[src/rtl/alu_bist_pkg.sv]
// Shared widths, vector word layout and FSM encoding for the ALU self-test engine.
// Vector word, MSB first: {last, is_cond, op, a, b, expected}.
package alu_bist_pkg;

  localparam int XLEN       = 32;
  localparam int ALU_OP_MSB = 3;
  localparam int OP_W       = ALU_OP_MSB + 1;
  localparam int VEC_W      = 2 + OP_W + 3 * XLEN;

  localparam int VEC_LAST_BIT = VEC_W - 1;
  localparam int VEC_COND_BIT = VEC_W - 2;
  localparam int VEC_OP_LSB   = 3 * XLEN;
  localparam int VEC_A_LSB    = 2 * XLEN;
  localparam int VEC_B_LSB    = XLEN;
  localparam int VEC_EXP_LSB  = 0;

  typedef enum logic [2:0] {
    ST_IDLE  = 3'd0,
    ST_WAIT  = 3'd1,
    ST_LOAD  = 3'd2,
    ST_CHECK = 3'd3,
    ST_DONE  = 3'd4
  } state_t;

endpackage

[src/rtl/alu_bist_vec_unpack.sv]
// Pure field split of one vector ROM word; no state.
module alu_bist_vec_unpack
  import alu_bist_pkg::*;
(
  input  logic [VEC_W-1:0]    vec_data,
  output logic                last,
  output logic                is_cond,
  output logic [ALU_OP_MSB:0] op,
  output logic [XLEN-1:0]     a,
  output logic [XLEN-1:0]     b,
  output logic [XLEN-1:0]     expected
);

  assign last     = vec_data[VEC_LAST_BIT];
  assign is_cond  = vec_data[VEC_COND_BIT];
  assign op       = vec_data[VEC_OP_LSB +: OP_W];
  assign a        = vec_data[VEC_A_LSB +: XLEN];
  assign b        = vec_data[VEC_B_LSB +: XLEN];
  assign expected = vec_data[VEC_EXP_LSB +: XLEN];

endmodule

[src/rtl/alu_bist.sv]
// ALU built-in self-test: walks a vector ROM, applies each entry to the ALU and
// checks the result. Handshake: start is a one-cycle request taken only in IDLE/DONE;
// busy covers the run, done holds (with pass/overrun valid) until the next start.
module alu_bist
  import alu_bist_pkg::*;
#(
  parameter int ADDR_W     = 8,
  parameter int VEC_DEPTH  = 256,
  parameter int FAIL_CNT_W = 16
) (
  input  logic                  clk,
  input  logic                  rst_n,
  input  logic                  start,
  output logic [ADDR_W-1:0]     vec_addr,
  input  logic [VEC_W-1:0]      vec_data,
  output logic [XLEN-1:0]       alu_a,
  output logic [XLEN-1:0]       alu_b,
  output logic [ALU_OP_MSB:0]   alu_op,
  output logic                  alu_is_cond,
  input  logic [XLEN-1:0]       alu_result,
  output logic                  busy,
  output logic                  done,
  output logic                  pass,
  output logic                  overrun,
  output logic [FAIL_CNT_W-1:0] fail_count,
  output logic [ADDR_W-1:0]     first_fail_idx,
  output logic [XLEN-1:0]       first_fail_res,
  output state_t                dbg_state
);

  state_t state, state_next;

  logic                  first_seen;
  logic                  last_q;
  logic [XLEN-1:0]       expected_q;
  logic                  u_last, u_cond;
  logic [ALU_OP_MSB:0]   u_op;
  logic [XLEN-1:0]       u_a, u_b, u_exp;
  logic                  mismatch, at_end, finish, overrun_nxt;
  logic [FAIL_CNT_W-1:0] fail_count_nxt;

  alu_bist_vec_unpack u_unpack (
    .vec_data (vec_data),
    .last     (u_last),
    .is_cond  (u_cond),
    .op       (u_op),
    .a        (u_a),
    .b        (u_b),
    .expected (u_exp)
  );

  assign dbg_state = state;

  always_comb begin
    mismatch       = (alu_result != expected_q);
    at_end         = (vec_addr == ADDR_W'(VEC_DEPTH - 1));
    finish         = last_q || at_end;
    // A last flag on the final ROM slot is a clean end, not an overrun.
    overrun_nxt    = !last_q && at_end;
    fail_count_nxt = fail_count;
    if (mismatch && (fail_count != '1))
      fail_count_nxt = fail_count + FAIL_CNT_W'(1);
  end

  always_ff @(posedge clk) begin
    if (!rst_n) state <= ST_IDLE;
    else        state <= state_next;
  end

  always_comb begin
    state_next = state;
    case (state)
      ST_IDLE, ST_DONE: if (start) state_next = ST_WAIT;
      ST_WAIT:          state_next = ST_LOAD;
      ST_LOAD:          state_next = ST_CHECK;
      ST_CHECK:         state_next = finish ? ST_DONE : ST_WAIT;
      default:          state_next = ST_IDLE;
    endcase
  end

  always_ff @(posedge clk) begin
    if (!rst_n) begin
      vec_addr       <= '0;
      alu_a          <= '0;
      alu_b          <= '0;
      alu_op         <= '0;
      alu_is_cond    <= 1'b0;
      busy           <= 1'b0;
      done           <= 1'b0;
      pass           <= 1'b0;
      overrun        <= 1'b0;
      fail_count     <= '0;
      first_fail_idx <= '0;
      first_fail_res <= '0;
      first_seen     <= 1'b0;
      expected_q     <= '0;
      last_q         <= 1'b0;
    end else begin
      case (state)
        ST_IDLE, ST_DONE: begin
          if (start) begin
            vec_addr       <= '0;
            fail_count     <= '0;
            first_fail_idx <= '0;
            first_fail_res <= '0;
            first_seen     <= 1'b0;
            overrun        <= 1'b0;
            pass           <= 1'b0;
            done           <= 1'b0;
            busy           <= 1'b1;
          end
        end
        ST_LOAD: begin
          alu_a       <= u_a;
          alu_b       <= u_b;
          alu_op      <= u_op;
          alu_is_cond <= u_cond;
          expected_q  <= u_exp;
          last_q      <= u_last;
        end
        ST_CHECK: begin
          fail_count <= fail_count_nxt;
          if (mismatch && !first_seen) begin
            first_fail_idx <= vec_addr;
            first_fail_res <= alu_result;
            first_seen     <= 1'b1;
          end
          if (finish) begin
            overrun <= overrun_nxt;
            busy    <= 1'b0;
            done    <= 1'b1;
            pass    <= (fail_count_nxt == '0) && !overrun_nxt;
          end else begin
            vec_addr <= vec_addr + ADDR_W'(1);
          end
        end
        default: ;
      endcase
    end
  end

endmodule

[config.mk]
export PLATFORM = ihp-sg13g2
export DESIGN_NAME = alu_bist
export DESIGN_NICKNAME = d
export VERILOG_FILES = /design/src/rtl/alu_bist_pkg.sv /design/src/rtl/alu_bist_vec_unpack.sv /design/src/rtl/alu_bist.sv
export SDC_FILE = /design/constraint.sdc
export NUM_CORES = 1
export LEC_CHECK = 0
export BUFFER_PORTS_ARGS = -buffer_cell sg13g2_buf_4
export CAP_MARGIN = 20
export CORE_ASPECT_RATIO = 1.75
export CORE_UTILIZATION = 56
export CTS_CLUSTER_DIAMETER = 40
export DETAILED_ROUTE_END_ITERATION = 6
export GPL_ROUTABILITY_DRIVEN = 0
export PLACE_DENSITY_LB_ADDON = 0.1
export SLEW_MARGIN = 20
export SYNTH_ARGS = -nofsm -noshare
export SYNTH_HDL_FRONTEND = slang
export SYNTH_SLANG_ARGS = --single-unit
[constraint.sdc]
create_clock -name clk -period 3.5 [get_ports clk]
set_input_delay 0.35 -clock clk [delete_from_list [all_inputs] [get_ports clk]]
set_output_delay 0.35 -clock clk [all_outputs]
set_load 0.05 [all_outputs]
==> run summary, run 1 <==
Worst Max-Slew Pin Slew: 0.4216 ns
Final Cycle Share: 55.38%
Reg clk slew, reported paths: 0.03 ns
Metal4 WL post-DR: 1.427 mm
CP Cell Sequence: xnor2_1 -> nand4_1 -> nor4_2 -> a21oi_2 -> nor2_2 -> nand2_1 -> buf_1 -> buf_1 -> o21ai_1
1st-iter DRT viols: 409
flops & latches, synth: 174
GRT Overall Usage: 12.01%
path depth of the worst reg2reg path: 9
Stages on worst setup path: 9
Buf/Inv on CP: 2
max-slew violations: 0
I/O pin total: 277
power density cells: 259.4 mW/mm2
CORE AREA: 0.02591 mm2
Netlist cell types: 36
port buffer count: 276
Crit-path slowest cell: nor4_2
achievable frequency: 515.9 MHz
Fin Setup TNS: 0 ns
Seq/Total Area, Yosys: 57.69%
CTS sink cnt: 174
Setup crit end kind: flip-flop
maximum number of pins on one net before global-route repair: 17
syn avg cell area: 16.79 um2
drt wl/cell: 25.42 um
Rel. slew slack: 83.19%
Max VDD drop: 16510 uV
min Tclk post-route: 1.938 ns
wl on Metal2: 18.61 mm
Crit Path Max Fanout: 8
CTS Hold Bufs: 0
Final Hold Viols: 0
most frequent cells in the layout: buf_4, dfrbpq_1, tiehi
Syn Inst Count: 880
vias per cell: 5.305
initial antenna violation count: 0
first-pass GRT wire length: 53.18 mm
cell family with most CP delay: simple AND/OR/NAND/NOR gates
Overflow after GRT: 0
final setup vio count: 0
clk buf depth: 3
CTS tree: built
cell mode on critical path: buf_1
H-tree lvl count: 5
status: complete, but fails checks
max-fanout violation count: 1
fill cell count: 986
Hold WC Path Type: input port to flip-flop
crit path kind: flip-flop to flip-flop
cell depth of the worst hold path: 3
Root Buffer: buf_8
DRC: 0
hpwl dp: 28.24 mm
Die Height: 249.9 um
Syn. warnings: 1
setup bufs post-CTS: 0
Inserted Clock Buffers: 49
Post-Syn Area: 0.01478 mm2
Worst EP required: 3.73 ns
Pleak: 0.4449 uW
synth-to-layout area growth: 46.25%
Skew-Pair Late Insertion Delay: 0.37 ns
CP arrival: 2.17 ns
DIE WIDTH: 157.8 um
Tap Count: 0
vias in the first global route: 7574
antenna viol nets, final: 0
nets@finish: 1526
final WL: 35.62 mm
ant diodes: 0
share of cells above drive strength 1: 24.05%
max cap viols: 0
post_cts resized: 0
failing checks: fanout limit
register area: 0.008524 mm2
multi-input logic area: 0.005465 mm2
via count: 7433
CP max stage delay: 0.24 ns
Clock Skews: 0.008932 ns
Starting Density: 57.03%
unrepaired setup endpoints after global routing: no
Setup crit start kind: flip-flop
most common cell after layout, fill and taps aside: buf_4
# rows: 56
DRT Pass-1 Iters: 5
post-layout util: 83.41%
Die ar.: 0.03943 mm2
DR WL Metal3: 15.50 mm
-- registers in the layout, indices dropped and copies added (netlist names) --
signal / cells
done: 1
alu_a: 32
first_seen: 1
dbg_state: 3
expected_q: 32
vec_addr: 8
busy: 1
alu_is_cond: 1
pass: 1
overrun: 1
alu_op: 4
first_fail_res: 32
first_fail_idx: 8
last_q: 1
alu_b: 32
fail_count: 16
-- worst register-to-register path, stage delays in order, from the launching register on --
cell and delay [ns]:
dfrbpq_1 0.19, xnor2_1 0.23, nand4_1 0.21, nor4_2 0.24
a21oi_2 0.13, nor2_2 0.09, nand2_1 0.20, buf_1 0.20
buf_1 0.19, o21ai_1 0.12
-- path summary, 6_finish.rpt --
kind	slack, ns	endpoint	startpoint
worst max-delay path	1.56	first_fail_idx[1]$_SDFFE_PN0P_	expected_q[4]$_SDFFE_PN0P_
worst min-delay path	0.14	first_fail_res[4]$_SDFFE_PN0P_	alu_result[4]
worst max register to register	1.56	first_fail_idx[1]$_SDFFE_PN0P_	expected_q[4]$_SDFFE_PN0P_
worst min register to register	0.30	first_fail_res[6]$_SDFFE_PN0P_	first_fail_res[6]$_SDFFE_PN0P_
-- where the power goes --
group	internal, uW	switching (uW)
clock	1370	650
sequential	2850	49.2
combinational	304	387
total	4520	1090
-- layout make-up --
cell class / instances / share of cell area, %
Clock buffer: 49 / 6.960
Clock inverter: 14 / 0.3526
Inverter: 54 / 1.360
Multi-Input combinational cell: 594 / 25.29
Sequential cell: 174 / 39.44
Tie cell: 174 / 5.843
Timing Repair Buffer: 342 / 20.75
-- synth_stat cells --
library cell | count | share of area [%]
xor2_1 | 5 | 0.49
or2_1 | 1 | 0.061
nor2_2 | 2 | 0.15
and4_1 | 5 | 0.49
nand2b_2 | 1 | 0.098
buf_8 | 2 | 0.32
nor2_1 | 25 | 1.2
or3_1 | 1 | 0.086
a21oi_1 | 120 | 7.4
dfrbpq_1 | 174 | 58
xnor2_1 | 34 | 3.3
tiehi | 1 | 0.049
buf_2 | 6 | 0.37
a22oi_1 | 7 | 0.51
nand3_1 | 15 | 0.92
inv_1 | 54 | 2.0
nor4_1 | 2 | 0.15
nand3b_1 | 3 | 0.26
buf_4 | 4 | 0.39
or4_1 | 4 | 0.39
a21o_1 | 1 | 0.086
nand2_2 | 1 | 0.074
a221oi_1 | 2 | 0.20
and3_1 | 1 | 0.086
nand4_1 | 16 | 1.2
nor2b_2 | 1 | 0.086
nand2_1 | 164 | 8.1
o21ai_1 | 54 | 3.3
nand2b_1 | 108 | 6.6
nor3_2 | 1 | 0.11
nor4_2 | 4 | 0.59
or2_2 | 1 | 0.074
nor3_1 | 6 | 0.37
and2_1 | 8 | 0.49
a21oi_2 | 1 | 0.098
buf_1 | 45 | 2.2
-- cell families (layout without fill, tap and decap cells) --
group                  Yosys count  after routing  share of synthesized area, %
AO/OA/AOI/OAI                  185            185                         11.58
other                            1            174                       0.04912
XOR/XNOR                        39             39                         3.831
AND/OR/NAND/NOR                370            370                         21.57
flip-flops                     174            174                         57.69
buffers and inverters          111            459                         5.280
-- per-stage QoR --
step | area [um2] | instances | hold WS [ns] | total power [uW] | setup slack (ns)
after floorplan | 16030 | 1053 | 0.2719 | 3321 | 1.945
after global placement | 20030 | 1338 | 0.2885 | 3589 | 1.459
after detailed placement | 20030 | 1338 | 0.2912 | 3603 | 1.395
after CTS | 21610 | 1401 | 0.1218 | 5617 | 1.587
after global routing | 21610 | 1401 | 0.1147 | 5767 | 1.448
final | 21610 | 1401 | 0.1449 | 5607 | 1.562
-- per-layer routing --
layer	up-vias	GRT usage [%]	share of wire, %
Metal1	3874	-	-
Metal2	3331	31.14	52
Metal4	6	0.04483	4.0
Metal5	-	0	0.21
Metal3	222	18.06	44
Note: power is estimated with default switching activity, not from simulation.
==> inputs of run 2 (changes only) <==
--- a/config.mk
+++ b/config.mk
@@ -8,7 +8,7 @@
 export BUFFER_PORTS_ARGS = -buffer_cell sg13g2_buf_4
 export CAP_MARGIN = 20
 export CORE_ASPECT_RATIO = 1.75
-export CORE_UTILIZATION = 56
+export CORE_UTILIZATION = 47
 export CTS_CLUSTER_DIAMETER = 40
 export DETAILED_ROUTE_END_ITERATION = 6
 export GPL_ROUTABILITY_DRIVEN = 0
==> constraint.sdc (replaced) <==
create_clock -name clk -period 1.55 [get_ports clk]
set_input_delay 0.155 -clock clk [delete_from_list [all_inputs] [get_ports clk]]
set_output_delay 0.155 -clock clk [all_outputs]
set_load 0.05 [all_outputs]
==> run 2 against run 1 <==
The flow finishes with violations (fanout limit, setup timing). Utilization fell by 3.5 points. Critical path depth rose by 3. Count of clock-buffer cells in the layout did not move. Clock power grew 130%. Critical endpoint is now first_fail_res[19]$_SDFFE_PN0P_. Largest cell class unchanged.
==> run summary, run 2 (synthesized netlist as in run 1, its figures left out) <==
status: complete, but fails checks (unchanged)
failing checks: fanout limit, setup timing (was fanout limit)
Tap Count: 0 (unchanged)
Fin Setup TNS: -1.890 ns (was 0 ns)
first-pass GRT wire length: 62.62 mm (was 53.18 mm)
post-layout util: 79.95% (was 83.41%)
FF-to-FF Start: expected_q[25]$_SDFFE_PN0P_ (was expected_q[4]$_SDFFE_PN0P_)
Final Cycle Share: 106.2%
Setup crit end kind: flip-flop (unchanged)
worst r2r dst: first_fail_res[19]$_SDFFE_PN0P_ (was first_fail_idx[1]$_SDFFE_PN0P_)
Buf/Inv on CP: 5 (was 2)
GRT Overall Usage: 12.21% (was 12.01%)
Crit Path Max Fanout: 7 (was 8)
hpwl dp: 29.05 mm (was 28.24 mm)
min Tclk post-route: 1.646 ns
maximum number of pins on one net before global-route repair: 17 (unchanged)
Crit-path slowest cell: dlygate4sd3_1 (was nor4_2)
CP arrival: 1.88 ns (was 2.17 ns)
CTS sink cnt: 174 (unchanged)
DIE WIDTH: 169.0 um (was 157.8 um)
Hold WC Path Type: input port to flip-flop (unchanged)
share of cells above drive strength 1: 23.69% (was 24.05%)
CP Launch Point: alu_result[26] (was expected_q[4]$_SDFFE_PN0P_)
nets@finish: 1725 (was 1526)
Metal4 GRT Util: 0.3356% (was 0.04483%)
power density cells: 531.8 mW/mm2 (was 259.4 mW/mm2)
Overflow after GRT: 0 (unchanged)
Setup crit start kind: input port (was flip-flop)
Worst EP required: 1.78 ns (was 3.73 ns)
Worst R2R Setup Slack: -0.07 ns (was 1.56 ns)
Pleak: 0.6367 uW (was 0.4449 uW)
unrepaired setup endpoints after global routing: yes (was no)
Hold EP: dbg_state[2]$_SDFFE_PN0P_ (was first_fail_res[4]$_SDFFE_PN0P_)
max-fanout violation count: 1 (unchanged)
Die ar.: 0.04557 mm2 (was 0.03943 mm2)
Starting Density: 48.02% (was 57.03%)
Die Height: 269.6 um (was 249.9 um)
Inserted Clock Buffers: 49 (unchanged)
# rows: 61 (was 56)
DRC: 0 (unchanged)
final setup vio count: 47 (was 0)
clk buf depth: 3 (unchanged)
cell mode on critical path: buf_8 (was buf_1)
crit path kind: input port to flip-flop (was flip-flop to flip-flop)
port buffer count: 276 (unchanged)
worst setup margin: -0.09634 ns (was 1.562 ns)
max cap viols: 0 (unchanged)
hold_sp: start (was alu_result[4])
Max VDD drop: 10900 uV (was 16510 uV)
H-tree lvl count: 5 (unchanged)
Final Hold Viols: 0 (unchanged)
CP max stage delay: 0.36 ns (was 0.24 ns)
GRT busiest layer: Metal2 (unchanged)
Reg clk slew, reported paths: 0.03 ns (about the same)
Worst Max-Slew Pin Slew: 0.2659 ns (was 0.4216 ns)
I/O pin total: 277 (unchanged)
fill cell count: 1107 (was 986)
initial antenna violation count: 0 (unchanged)
GR Layer Usage Metal2: 33.05% (was 31.14%)
achievable frequency: 607.4 MHz
1st-iter DRT viols: 516 (was 409)
cell family with most CP delay: buffers and inverters (was simple AND/OR/NAND/NOR gates)
CORE AREA: 0.03077 mm2 (was 0.02591 mm2)
path depth of the worst reg2reg path: 10 (was 9)
CP Cell Sequence: dlygate4sd3_1 -> buf_4 -> xnor2_1 -> nand4_1 -> nor4_2 -> buf_8 -> a21oi_2 -> nor2_2 -> nand2_2 -> buf_8 -> buf_1 -> o21ai_1 (was xnor2_1 -> nand4_1 -> nor4_2 -> a21oi_2 -> nor2_2 -> nand2_1 -> buf_1 -> buf_1 -> o21ai_1)
DRT Pass-1 Iters: 5 (unchanged)
most frequent cells in the layout: buf_4, tiehi, dfrbpq_1 (was buf_4, dfrbpq_1, tiehi)
vias in the first global route: 8395 (was 7574)
ant diodes: 0 (unchanged)
vias per cell: 5.311 (was 5.305)
CTS tree: built (unchanged)
most common cell after layout, fill and taps aside: buf_4 (unchanged)
Root Buffer: buf_8 (unchanged)
antenna viol nets, final: 0 (unchanged)
Clock Skews: 0.01261 ns (was 0.008932 ns)
cell depth of the worst hold path: 3 (unchanged)
final WL: 42.24 mm (was 35.62 mm)
synth-to-layout area growth: 66.48% (was 46.25%)
max-slew violations: 0 (unchanged)
grt Metal3 use: 17.19% (was 18.06%)
Skew-Pair Late Insertion Delay: 0.38 ns (was 0.37 ns)
via count: 8498 (was 7433)
Rel. slew slack: 89.40% (was 83.19%)
Place WS: -0.1966 ns (was 1.395 ns)
drt wl/cell: 26.40 um (was 25.42 um)
-- run 2: worst max-delay path by stage --
stage                                       to  slack [ns]  depth (start not counted)
2_1_floorplan                pass$_SDFFE_PN0P_        0.02                         10
4_1_cts             fail_count[1]$_SDFFE_PN0P_       0.008                         12
6_report       first_fail_res[19]$_SDFFE_PN0P_        -0.1                         12
3_3_place_gp    first_fail_res[2]$_SDFFE_PN0P_       -0.18                         10
5_1_grt        first_fail_res[23]$_SDFFE_PN0P_       -0.10                         10
3_5_place_dp   first_fail_res[29]$_SDFFE_PN0P_       -0.20                         10
-- run 2: worst min-delay path: stages --
cell,delay [ns]
buf_4,0.07
nand3b_1,0.07
a21oi_1,0.05
-- run 2: power by group --
| part | switching (uW) | internal [uW] |
|---|---|---|
| sequential | 112 | 6430 |
| combinational | 976 | 963 |
| clock | 1510 | 3090 |
| total | 2600 | 10500 |
-- run 2: metal layers --
metal / routed length [um] / up-vias
Metal3: 17380 / 257
Metal4: 1630 / 0
Metal5: 0 / -
Metal2: 23230 / 3952
Metal1: - / 4289
-- run 2: area by class of cell --
cell class	instances	area [um2]	share of cell area, %
timing repair buffer	541	7434	30.22
tie	174	1263	5.134
clock buffer	49	1504	6.114
sequential	174	8528	34.67
multi-input combinational	594	5501	22.36
inverter	54	293.9	1.195
clock inverter	14	76.20	0.3098
-- run 2: repair_timing --
action	4_1_cts	5_1_grt
hold buffers	133	0
endpoints found under the setup margin	57	51
pin swaps	3	13
hold endpoints to repair	133	0
setup buffers	1	5
resized for setup	2	16
-- run 2: metrics by stage --
stage / cell area [um2] / total power [uW] / std cells / hold slack [ns]
global route: 24600 / 13450 / 1600 / 0.01776
CTS: 24470 / 13020 / 1596 / 0.0003517
finish: 24600 / 13080 / 1600 / 0.02139
global placement: 20680 / 8205 / 1399 / 0.2844
floorplan: 16030 / 7499 / 1053 / 0.2506
detailed placement: 20680 / 8226 / 1399 / 0.2913
==> inputs of run 3 (changes only) <==
--- a/config.mk
+++ b/config.mk
@@ -13,6 +13,7 @@
 export DETAILED_ROUTE_END_ITERATION = 6
 export GPL_ROUTABILITY_DRIVEN = 0
 export PLACE_DENSITY_LB_ADDON = 0.1
+export REMOVE_ABC_BUFFERS = 1
 export SLEW_MARGIN = 20
 export SYNTH_ARGS = -nofsm -noshare
 export SYNTH_HDL_FRONTEND = slang
==> run 3 against run 2 <==
Total power is 0.15% lower. Sequential power hardly changed. Wire length is 5.0% lower. Highest routed layer unchanged. Setup slack better by 0.091 ns. First-iteration DRC count is 26% lower. The flow still finishes with violations (fanout limit, setup timing).
==> run summary, run 3 (synthesized netlist as in run 1, its figures left out) <==
status: complete, but fails checks (unchanged)
failing checks: fanout limit, setup timing (unchanged)
Hold EP: dbg_state[2]$_SDFFE_PN0P_ (unchanged)
via count: 8099 (was 8498)
max-slew violations: 0 (unchanged)
path depth of the worst reg2reg path: 10 (unchanged)
Inserted Clock Buffers: 49 (unchanged)
CTS sink cnt: 174 (unchanged)
NetSw: 2579 uW (was 2597 uW)
Final Cycle Share: 100.4% (was 106.2%)
Reg clk slew, reported paths: 0.03 ns (about the same)
vias per cell: 5.068 (was 5.311)
initial antenna violation count: 0 (unchanged)
Max VDD drop: 12150 uV (was 10900 uV)
Clock Skews: 0.004262 ns (was 0.01261 ns)
clk buf depth: 3 (unchanged)
Overflow after GRT: 0 (unchanged)
most common cell after layout, fill and taps aside: buf_4 (unchanged)
Starting Density: 48.02% (unchanged)
Buf/Inv on CP: 5 (unchanged)
CP max stage delay: 0.37 ns (was 0.36 ns)
cell family with most CP delay: buffers and inverters (unchanged)
first-pass GRT wire length: 60.73 mm (was 62.62 mm)
Pleak: 0.6323 uW (was 0.6367 uW)
Setup crit start kind: input port (unchanged)
Crit-path slowest cell: dlygate4sd3_1 (unchanged)
cell depth of the worst hold path: 3 (unchanged)
H-tree lvl count: 5 (unchanged)
Root Buffer: buf_8 (unchanged)
worst r2r dst: first_fail_res[26]$_SDFFE_PN0P_ (was first_fail_res[19]$_SDFFE_PN0P_)
CP Cell Sequence: dlygate4sd3_1 -> buf_4 -> xnor2_1 -> nand4_1 -> nor4_2 -> buf_2 -> a21oi_2 -> nor2_2 -> nand2_2 -> buf_8 -> buf_16 -> o21ai_1 (was dlygate4sd3_1 -> buf_4 -> xnor2_1 -> nand4_1 -> nor4_2 -> buf_8 -> a21oi_2 -> nor2_2 -> nand2_2 -> buf_8 -> buf_1 -> o21ai_1)
Die ar.: 0.04557 mm2 (unchanged)
overall power: 13060 uW (was 13080 uW)
final setup vio count: 1 (was 47)
final WL: 40.12 mm (was 42.24 mm)
Worst Max-Slew Pin Slew: 0.2145 ns (was 0.2659 ns)
sequential share of power: 50.1% (was 50.0%)
FF-to-FF Start: expected_q[2]$_SDFFE_PN0P_ (was expected_q[25]$_SDFFE_PN0P_)
CTS tree: built (unchanged)
power share of the clock group: 35.1% (was 35.2%)
antenna viol nets, final: 0 (unchanged)
Final Hold Viols: 0 (unchanged)
DIE WIDTH: 169.0 um (unchanged)
achievable frequency: 642.9 MHz (was 607.4 MHz)
Worst R2R Setup Slack: 0.03 ns (was -0.07 ns)
Die Height: 269.6 um (unchanged)
Tap Count: 0 (unchanged)
GRT Overall Usage: 11.87% (was 12.21%)
Hold WC Path Type: input port to flip-flop (unchanged)
synth-to-layout area growth: 65.84% (was 66.48%)
power density cells: 533.0 mW/mm2 (was 531.8 mW/mm2)
Setup crit end kind: flip-flop (unchanged)
CP arrival: 1.78 ns (was 1.88 ns)
share of cells above drive strength 1: 23.47% (was 23.69%)
most frequent cells in the layout: buf_4, tiehi, dfrbpq_1 (unchanged)
sw frac: 19.75% (was 19.86%)
maximum number of pins on one net before global-route repair: 17 (unchanged)
I/O pin total: 277 (unchanged)
DRT Pass-1 Iters: 5 (unchanged)
drt wl/cell: 25.10 um (was 26.40 um)
unrepaired setup endpoints after global routing: yes (unchanged)
Comb pwr share: 14.8% (about the same)
port buffer count: 276 (unchanged)
max-fanout violation count: 1 (unchanged)
Rel. slew slack: 91.44% (was 89.40%)
ant diodes: 0 (unchanged)
worst setup margin: -0.005519 ns (was -0.09634 ns)
post-layout util: 79.64% (was 79.95%)
DRC: 0 (unchanged)
1st-iter DRT viols: 384 (was 516)
hold_sp: start (unchanged)
# rows: 61 (unchanged)
CORE AREA: 0.03077 mm2 (unchanged)
crit path kind: input port to flip-flop (unchanged)
nets@finish: 1723 (was 1725)
Skew-Pair Late Insertion Delay: 0.37 ns (was 0.38 ns)
Crit Path Max Fanout: 6 (was 7)
vias in the first global route: 8600 (was 8395)
hpwl dp: 28.38 mm (was 29.05 mm)
max cap viols: 0 (unchanged)
min Tclk post-route: 1.556 ns (was 1.646 ns)
Worst EP required: 1.77 ns (was 1.78 ns)
P_int: 10480 uW (about the same)
-- run 3: cell count changes in the layout (fill, tap and decap cells not counted), sizes merged --
cell / before / now
buf: 457 / 454
dlygate4sd3: 133 / 134
-- run 3: worst max-delay path by stage --
stage	from	depth (start not counted)	endpoint	slack (ns)
after global routing	expected_q[15]$_SDFFE_PN0P_	10	first_fail_res[21]$_SDFFE_PN0P_	-0.06
final	alu_result[23]	12	first_fail_res[26]$_SDFFE_PN0P_	-0.006
after CTS	alu_result[30]	13	first_fail_res[9]$_SDFFE_PN0P_	0.02
after global placement	alu_result[23]	10	first_fail_res[11]$_SDFFE_PN0P_	-0.007
after floorplan	dbg_state[1]$_SDFFE_PN0P_	4	alu_a[0]$_SDFFE_PN0P_	-1.15
after detailed placement	alu_result[5]	11	first_fail_res[9]$_SDFFE_PN0P_	-0.05
-- run 3: power by group through the flow --
stage,logic [uW],clock network [uW],registers (uW)
final,1930,4590,6550
after global placement,1590,0,6580
after global routing,2060,4830,6560
after detailed placement,1600,0,6590
after floorplan,831,0,6850
after CTS,1840,4620,6540
-- run 3: tightest hold or removal path, cell delays in order --
cell	delay, ns
buf_4	0.07
nand3b_1	0.07
a21oi_1	0.06
-- run 3: what timing repair did --
item | 4_1_cts | 5_1_grt
setup endpoints to repair | 13 | 46
hold endpoints to repair | 134 | 0
hold buffers | 134 | 0
pin swaps | 2 | 19
resized for setup | 0 | 24
setup buffers | 2 | 16
-- run 3: metal layers --
metal | up-vias | GRT usage [%] | wire length, um
Metal1 | 4280 | - | -
Metal2 | 3671 | 30.33 | 21570
Metal3 | 148 | 18.14 | 17600
Metal4 | 0 | 0.2961 | 950
Metal5 | - | 0 | 0
-- run 3: final cells by class --
cell class / count / area [um2]
Tie cell: 174 / 1263
Clock buffer: 49 / 1504
Clock inverter: 14 / 76.20
Inverter: 54 / 293.9
Timing Repair Buffer: 539 / 7345
Multi-Input combinational cell: 594 / 5492
Sequential cell: 174 / 8531
Fill cell: 1149 / 6263
-- run 3: per-stage QoR --
step / setup TNS, ns / instance area (um2) / cells / hold WS, ns / worst slack [ns]
6_report: -0.005519 / 24510 / 1598 / 0.02805 / -0.005519
5_1_grt: -1.158 / 24510 / 1598 / 0.003117 / -0.06423
4_1_cts: 0 / 24330 / 1588 / 0.002916 / 0.02165
3_5_place_dp: -0.7412 / 20540 / 1389 / 0.2935 / -0.05240
3_3_place_gp: -0.006587 / 20540 / 1388 / 0.2843 / -0.006587
2_1_floorplan: -129.50 / 15550 / 996 / 0.2424 / -1.145
